<file path="src/rtl/timer_bus_regs.sv">
// timer_bus_regs: CPU bus register window (TH/TL/TCON/OVR) and handshaked overflow interrupt for the interval timer.
// Define TIMER_OVR_CNT_EN to add the saturating overrun counter at offset 3.
module timer_bus_regs #(
    parameter logic [31:0] BASE_ADDR = 32'h4000_0000,
    parameter logic [31:0] TH_RST    = 32'h0001_0000
) (
    input  logic        clk,
    input  logic        rst_n,
    input  logic        mem_read,
    input  logic        mem_write,
    input  logic [31:0] addr,
    input  logic [31:0] wdata,
    output logic [31:0] rdata,
    output logic        hit,
    output logic [31:0] TH,
    output logic [1:0]  timer_CON,
    input  logic [31:0] TL,
    input  logic        timer_State,
    output logic        irq_req,
    input  logic        irq_ack,
    input  logic        irq_done
);
    typedef enum logic [1:0] {IDLE, PEND, SERV} st_t;

    st_t         st_q, st_d;
    logic [31:0] th_q, th_d;
    logic [2:0]  tcon_q, tcon_d;
    logic        state_q;
    logic        wr_th, wr_tcon, evt;
    logic [31:0] ovr_rd;
    logic        unused_addr_lsb;

    assign unused_addr_lsb = &{1'b0, addr[1:0]};
    assign hit       = addr[31:4] == BASE_ADDR[31:4];
    assign wr_th     = mem_write && hit && addr[3:2] == 2'd0;
    assign wr_tcon   = mem_write && hit && addr[3:2] == 2'd2;
    assign evt       = timer_State && !state_q && tcon_q[1];
    assign th_d      = wr_th ? wdata : th_q;
    // A new event beats a simultaneous write-1-to-clear of status.
    assign tcon_d    = {evt || (tcon_q[2] && !(wr_tcon && wdata[2])), wr_tcon ? wdata[1:0] : tcon_q[1:0]};
    assign TH        = th_q;
    assign timer_CON = tcon_q[1:0];

`ifdef TIMER_OVR_CNT_EN
    logic [7:0] ovr_q, ovr_d;
    assign ovr_d  = (mem_write && hit && addr[3:2] == 2'd3) ? 8'd0
                  : (evt && st_q == SERV && ovr_q != 8'hFF) ? ovr_q + 8'd1 : ovr_q;
    assign ovr_rd = {24'd0, ovr_q};
    always_ff @(posedge clk or negedge rst_n) begin
        if (!rst_n) ovr_q <= 8'd0;
        else        ovr_q <= ovr_d;
    end
`else
    assign ovr_rd = 32'd0;
`endif

    always_comb begin
        rdata = !(mem_read && hit) ? 32'd0
              : addr[3:2] == 2'd0  ? th_q
              : addr[3:2] == 2'd1  ? TL
              : addr[3:2] == 2'd2  ? {29'd0, tcon_q} : ovr_rd;
    end

    always_ff @(posedge clk or negedge rst_n) begin
        if (!rst_n) begin
            st_q    <= IDLE;
            th_q    <= TH_RST;
            tcon_q  <= 3'd0;
            state_q <= 1'b1;
        end else begin
            st_q    <= st_d;
            th_q    <= th_d;
            tcon_q  <= tcon_d;
            state_q <= timer_State;
        end
    end

    always_comb begin
        st_d = st_q;
        case (st_q)
            IDLE:    st_d = evt ? PEND : IDLE;
            PEND:    st_d = !tcon_d[1] ? IDLE : irq_ack ? SERV : PEND;
            SERV:    st_d = irq_done ? IDLE : SERV;
            default: st_d = IDLE;
        endcase
    end

    always_comb begin
        irq_req = st_q == PEND;
    end
endmodule

</file>
<file path="config.mk">
export PLATFORM = ihp-sg13g2
export DESIGN_NAME = timer_bus_regs
export DESIGN_NICKNAME = d
export VERILOG_FILES = /design/src/rtl/timer_bus_regs.sv
export SDC_FILE = /design/constraint.sdc
export NUM_CORES = 1
export LEC_CHECK = 0
export CAP_MARGIN = 20
export CORE_ASPECT_RATIO = 1.4
export CORE_UTILIZATION = 62
export DETAILED_ROUTE_END_ITERATION = 6
export DONT_BUFFER_PORTS = 1
export GPL_TIMING_DRIVEN = 0
export PLACE_DENSITY = 0.9
export SLEW_MARGIN = 40
export SYNTH_ARGS = -nofsm -noshare
export SYNTH_HDL_FRONTEND = slang
export SYNTH_SLANG_ARGS = --single-unit
</file>
<file path="constraint.sdc">
create_clock -name clk -period 1.7 [get_ports clk]
set_input_delay 0.17 -clock clk [delete_from_list [all_inputs] [get_ports clk]]
set_output_delay 0.17 -clock clk [all_outputs]
set_load 0.01 [all_outputs]
</file>
## Yosys cells after proc, flatten, opt, wreduce, memory -nomap -nowiden

Index checks and enable logic that the tools add are counted.

- Flip-flop bits (word level): 38
- Bits in latches: 0
- Memory bits (writable): 0
- Bits in read-only memories: 0
- Input port bits: 103
- Output and inout bits: 68
- Memories: 0

- $add $sub $neg: 0
- Multiply operators: 0
- Divide/modulo/power cells: 0
- Order comparisons: 0
- Eq/ne operators: 5
- Shift operators: 0
- Muxes and demuxes: 10
- Bitwise gates (word level): 0
- Reduce and logical (&&, ||, !) cells: 13

Operators by type and width:

| cell | count |
|---|---|
| 2-to-1 mux 32 bit | 3 |
| == test 28 x 27 -> 1 bit (second input constant) | 1 |
| logical AND 1 bit | 8 |
| 2-to-1 mux 2 bit | 4 |
| one-hot mux 2 bit (3 select lines) | 1 |
| == test 2 x 1 -> 1 bit (second input constant) | 2 |
| == test 2 bit (second input constant) | 2 |
| logical NOT 2 bit | 2 |
| 2-to-1 mux 3 bit | 1 |
| logical NOT 1 bit | 2 |
| logical OR 1 bit | 1 |
| 2-to-1 mux 1 bit | 1 |

## Depth between registers and ports, before layout

Gate-level depths: netlist (run 1).

- Word-level depth: 7
- Gate-level depth with buffers: 7
- Depth with buffers taken out: 5

## Worst setup path after synthesis (run 1)

OpenSTA, ideal clock, no wires.

- Kind: in2reg
- Start: input addr[7]
- End: register th_q[10] (netlist: TH[10])
- Arrival time: 1,277 ps
- Setup slack: 301 ps
- Cell stages on the path: 5
- Cells stage by stage: nor4_2 > nand4_1 > nor4_2 > buf_8 > mux2_1

- Longest elaborated chain between the ends: 3

RTL lines:

| what | line | source |
|---|---|---|
| from (decl) | 11 | `input logic [31:0] addr,` |
| == test 28 x 27 -> 1 bit | 34 | `assign hit = addr[31:4] == BASE_ADDR[31:4];` |
| logical AND 1 bit (2 in a row) | 35 | `assign wr_th = mem_write && hit && addr[3:2] == 2'd0;` |
| to (signal assigned) | 72 | `th_q <= th_d;` |
| to (decl) | 26 | `logic [31:0] th_q, th_d;` |

No other way between the ends.
A chain may end at the register's enable or synchronous reset.

## Worst setup path after layout (run 1)

- Start: input addr[15]
- End: output rdata[3]

- Longest elaborated chain between the ends: 3

RTL lines:

| what | line | source |
|---|---|---|
| == test 28 x 27 -> 1 bit | 34 |  |
| logical AND 1 bit | 58 | `rdata = !(mem_read && hit) ? 32'd0` |
| 2-to-1 mux 32 bit | 58 |  |
| to (decl) | 13 | `output logic [31:0] rdata,` |

No other way between the ends.

==> reports/metrics.yaml, run 1 <==
path_class: "input pin to output pin"
port_buffers: 0
placed_cells: 234
post_synth_instance_area_um2: 3860
cp_cell_sequence: "nor4_1 > nand2_2 > nor4_2 > nand2b_1 > buf_2 > buf_2 > buf_1 > buf_2 > nor2_1"
globalRoute.totalOverflow: 0
htree_depth: 3
layout.cells.most_common_list: "sg13g2_dfrbpq_1, sg13g2_mux2_1, sg13g2_a21oi_1"
finalInstanceArea_um2: 4200
whs_ns: 0.0403
worst-endpoint-required_ns: 1.53
cp-end-kind: "output pin"
syn-num-nets: 325
clock_slew_seen_by_the_registers_of_the_worst_setup_and_hold_paths_ns: 0.04
hp-class: "input pin to asynchronous set/reset pin"
global_placer_s_final_weighted_congestion: 0.610
yosysWarnings: 1
count_of_antenna_violating_nets_left_after_detailed_routing: 0
routed_via_density: 6.60
postSynthRegisterBits: 38
rows: 24
hold_viol_final: 0
io_pins: 171
core-area_um2: 6010
worst_setup_path_start_kind: "input pin"
wl_per_cell_um: 38.9
drt_drc_violations_left: 0
grt_setup_unrepaired: "false"
setup-violations-final: 0
chipWidth_um: 102
wirelength_um: 9910
timing_worst_slew_pin_value_ns: 0.416
run_status: "finished, final reports clean"
first_global_vias: 1716
finalSetupTns_ns: 0
crit_buf_inv: 4
detailedRoute.firstIterationViolations: 144
worstSkewPairLatency_ns: 0.23
grt_use_total_pct: 10.5
synth.avg_cell_area_um2: 17.4
leakagePower_nw: 136
num_vias: 1683
grt_first_pass_wirelength_um: 14000
final_net_count: 358
tapCellCount: 0
crit_path_frequent_cell: "sg13g2_buf_2"
die_area_um2: 13000
tritoncts_clock_tree: "done"
clk_root_buffer_cell: "sg13g2_buf_4"
die_h_um: 128
layout.cells.non_filler: 255
first_pass_iters: 4
start_util_pct: 64.2
timing.critical_path.arrival_ns: 1.36
antenna_violations_before_repair: 0
count_of_pins_over_their_slew_limit: 0
diodes: 0
final_util_pct: 69.9
worst_path_largest_cell_delay_ns: 0.18
sum_of_net_half_perimeters_after_detailed_placement_um: 8330
timing.critical_path.max_delay_family: "simple AND/OR/NAND/NOR gates"
synth_seq_area_share_pct: 48.3
cellPowerDensity_nw_per_um2: 400
clkSinkCount: 38
critical_path.slowest_cell: "sg13g2_nor4_1"
fanout_violations: 0
pin_count_of_the_biggest_net_entering_global_routing: 39
worst-path-max-fanout: 8
maxCapViolCount: 0
final.setup_skew_ns: 0.000712
max_clock_freq_mhz: 652
synth_cells: 222
layout_commonest_cell: "sg13g2_dfrbpq_1"
worst_slew_margin_rel_pct: 83.4
post_route_cells_drive_above_1_share_pct: 11.0
post_place_instance_area_um2: 3940
clock_path_buffers: 2
ys_types: 23
syn_to_final_growth_pct: 8.99
max-vdd-ir-drop_v: 0.00406
post-route-min-period_ns: 1.53
timing.final.crit_share_pct: 90.2
numCtsBuffers: 9
[synthesized netlist by cell type (all sizes together)]
| cell | number | area [um^2] |
|---|---|---|
| and2 | 28 | 254 |
| dfrbpq | 38 | 1860 |
| nor2b | 5 | 45.4 |
| nor2 | 33 | 240 |
| nand2 | 3 | 21.8 |
| nand3b | 1 | 12.7 |
| buf | 15 | 160 |
| nand4 | 1 | 10.9 |
| nor4 | 9 | 131 |
| mux2 | 36 | 659 |
| nand2b | 3 | 27.2 |
| o21ai | 1 | 9.07 |
| a22oi | 3 | 32.5 |
| and3 | 1 | 12.7 |
| nand3 | 1 | 9.07 |
| a21oi | 32 | 290 |
| a21o | 1 | 12.7 |
| nor3 | 2 | 18.1 |
| inv | 9 | 49.0 |
[kinds of logic (layout without fill, tap and decap cells)]
group	after synthesis	after routing	share of synthesized area (%)
AO/OA/AOI/OAI	37	37	8.94
buffers and inverters	24	57	5.41
flip-flops	38	38	48.3
multiplexers	36	36	17.1
AND/OR/NAND/NOR	87	87	20.3
[timing repair]
item                                    4_1_cts  5_1_grt
setup buffers                                 3        5
cloned                                        0        0
pin swaps                                     3        2
endpoints found under the hold margin         1        1
hold buffers                                  1        1
gates resized for setup                       5        3
endpoints found under the setup margin        8       15
[registers in the layout (all words and copies together) (netlist names)]
| signal | cells |
|---|---|
| TH | 32 |
| tcon_q | 3 |
| state_q | 1 |
| st_q | 2 |
[path summary, 6_finish.rpt]
check                      slack, ns  cells after the start      start        end
max in group asynchronous       1.63                      0      rst_n     TH[24]
setup reg to reg                0.92                      3    st_q[0]    st_q[0]
min in group clk                0.07                      1  wdata[23]     TH[23]
hold / removal                  0.04                      0      rst_n     TH[16]
hold reg to reg                 0.33                      1  tcon_q[2]  tcon_q[2]
setup / recovery                0.17                      9   addr[15]   rdata[3]
[power breakdown]
group	internal, mW	switching, mW	total (mW)
sequential	1.21	0.00465	1.22
combinational	0.0350	0.0382	0.0732
clock	0.197	0.193	0.391
[layer usage]
metal	routed length [um]	track usage, %	share of wire [%]	vias to the layer above
Metal2	5560	29.4	56	778
Metal4	290	0.235	2.9	0
Metal5	0	0	0	-
Metal1	-	-	-	854
Metal3	4060	14.9	41	51
[worst reg2reg max path, stage by stage, from the launching register on]
cell and delay [ns]:
sg13g2_dfrbpq_1 0.22, sg13g2_nor2b_1 0.22, sg13g2_nand2b_1 0.10, sg13g2_o21ai_1 0.10
[metrics by stage]
| stage | setup slack, ns | total power [mW] |
|---|---|---|
| after floorplan | 0.301 | 1.28 |
| after global placement | 0.0958 | 1.29 |
| after detailed placement | -0.185 | 1.30 |
| after CTS | 0.0562 | 1.69 |
| after global routing | 0.0126 | 1.73 |
| final | 0.167 | 1.68 |
[area by class of cell]
cell class / count / area, um^2
clock buffers: 9 / 131
multi-input cells: 160 / 1810
plain buffers: 15 / 160
repair buffers: 22 / 183
flip-flops and latches: 38 / 1860
inverters: 9 / 49.0
clock inverters: 2 / 10.9
fillers: 273 / 1810
(Power assumes the default switching activity.)
==> inputs of run 2 (changes only) <==
--- a/config.mk
+++ b/config.mk
@@ -11,7 +11,7 @@
 export DETAILED_ROUTE_END_ITERATION = 6
 export DONT_BUFFER_PORTS = 1
 export GPL_TIMING_DRIVEN = 0
-export PLACE_DENSITY = 0.9
+export PLACE_DENSITY = 0.81
 export SLEW_MARGIN = 40
 export SYNTH_ARGS = -nofsm -noshare
 export SYNTH_HDL_FRONTEND = slang
==> reports/metrics.yaml, run 2 (same netlist as run 1, synthesis figures left out) <==
count_of_pins_over_their_slew_limit: 0
dr_wl_metal3_um: 4060
grt_use_total_pct: 9.94
worst-path-max-fanout: 8
final.setup_skew_ns: 0.00437
final_util_pct: 69.7
wl_per_cell_um: 38.1
cp-end-kind: "output pin"
max-vdd-ir-drop_v: 0.00305
leakagePower_nw: 137
timing_worst_slew_pin_value_ns: 0.404
chipWidth_um: 102
routed_via_density: 6.55
rows: 24
grt_first_pass_wirelength_um: 13600
hold_path_depth: 1
setup.worst_path.start: "addr[10]"
global_placer_s_final_weighted_congestion: 0.625
final_net_count: 355
layout.cells.most_common_list: "sg13g2_dfrbpq_1, sg13g2_mux2_1, sg13g2_a21oi_1"
worst-endpoint-required_ns: 1.53
sum_of_net_half_perimeters_after_detailed_placement_um: 8090
drt_drc_violations_left: 0
first_global_vias: 1720
htree_depth: 3
detailedRoute.firstIterationViolations: 131
layout.cells.non_filler: 252
worst_setup_path_start_kind: "input pin"
antenna_violations_before_repair: 0
r2r_cells: 3
layout_commonest_cell: "sg13g2_dfrbpq_1"
layout.area.seq_um2: 1860
r2r-end: "st_q[0]"
r2r_setup_slack_ns: 0.93
syn_to_final_growth_pct: 8.66
die_h_um: 128
worstSkewPairLatency_ns: 0.22
globalRoute.totalOverflow: 0
diodes: 0
start_util_pct: 64.2
fanout_violations: 0
path_class: "input pin to output pin"
first_pass_iters: 4
grt_setup_unrepaired: "true"
fillers: 278
hp-class: "input pin to register"
max_clock_freq_mhz: 625
tapCellCount: 0
port_buffers: 0
count_of_antenna_violating_nets_left_after_detailed_routing: 0
route.layer.metal2.wl_um: 5430
post-route-min-period_ns: 1.60
regToRegStartpoint: "st_q[0]"
largest_register_ffs: 32
numCtsBuffers: 9
clock_path_buffers: 2
wirelength_um: 9610
hold_viol_final: 0
multiInputGateArea_um2: 1810
clock_slew_seen_by_the_registers_of_the_worst_setup_and_hold_paths_ns: 0.04
timing.final.crit_share_pct: 94.1
post_route_cells_drive_above_1_share_pct: 11.5
metal4RoutedLength_um: 122
setup-violations-final: 0
cellPowerDensity_nw_per_um2: 400
clkSinkCount: 38
tritoncts_clock_tree: "done"
core-area_um2: 6010
run_status: "finished, final reports clean"
die_area_um2: 13000
clk_root_buffer_cell: "sg13g2_buf_4"
worst_slew_margin_rel_pct: 83.9
placed_cells: 234
timing.critical_path.arrival_ns: 1.43
num_vias: 1650
critPathCapture: "rdata[4]"
pin_count_of_the_biggest_net_entering_global_routing: 39
maxCapViolCount: 0
io_pins: 171
-- run 2: worst min path at each step --
stage | slack (ns) | startpoint | to
2_1_floorplan | 0.22 | timer_State | state_q
3_3_place_gp | 0.22 | timer_State | state_q
3_5_place_dp | 0.22 | timer_State | state_q
4_1_cts | 0.02 | wdata[16] | TH[16]
5_1_grt | 0.01 | wdata[16] | TH[16]
6_report | 0.03 | wdata[16] | TH[16]
-- run 2: critical path, cell delays in order --
cell and delay, ns:
sg13g2_nor4_1 0.18, sg13g2_nand2_2 0.13, sg13g2_nor4_2 0.20, sg13g2_nand2b_1 0.11
sg13g2_buf_2 0.10, sg13g2_buf_2 0.12, sg13g2_buf_1 0.11, sg13g2_buf_2 0.15
sg13g2_nor2_1 0.15
-- run 2: report_power, final --
part | total (mW) | switching (mW) | internal [mW]
logic | 0.0724 | 0.0386 | 0.0337
clock network | 0.389 | 0.192 | 0.197
registers | 1.22 | 0.00416 | 1.21
total | 1.68 | 0.235 | 1.44
-- run 2: area by class of cell --
class | count | share of cell area, %
flip-flops and latches | 38 | 44.4
clock inverters | 2 | 0.260
clock buffers | 9 | 3.12
plain buffers | 15 | 3.81
inverters | 9 | 1.17
repair buffers | 19 | 3.98
multi-input cells | 160 | 43.2
-- run 2: per-layer routing --
metal | GRT usage [%] | part of all wire, % | up-vias
Metal4 | 0.157 | 1.3 | 0
Metal1 | - | - | 846
Metal5 | 0 | 0 | -
Metal3 | 14.2 | 42 | 24
Metal2 | 27.6 | 56 | 780
-- run 2: through the flow --
stage | power (mW) | cell area (um^2) | setup TNS (ns) | setup slack, ns | hold WS (ns)
2_1_floorplan | 1.28 | 3860 | 0 | 0.301 | 0.221
3_3_place_gp | 1.29 | 3860 | 0 | 0.0999 | 0.222
3_5_place_dp | 1.30 | 3940 | -4.63 | -0.165 | 0.223
4_1_cts | 1.68 | 4120 | -0.0816 | -0.0192 | 0.0235
5_1_grt | 1.72 | 4190 | -0.0563 | -0.0289 | 0.00977
6_report | 1.68 | 4190 | 0 | 0.100 | 0.0295
-- run 2: what timing repair did --
| item | CTS | global route |
|---|---|---|
| setup buffers | 2 | 4 |
| pin swaps | 3 | 2 |
| setup endpoints to repair | 8 | 16 |
| gates resized for setup | 1 | 8 |
| hold buffers | 1 | 0 |
| cloned | 0 | 0 |
| endpoints found under the hold margin | 1 | 0 |
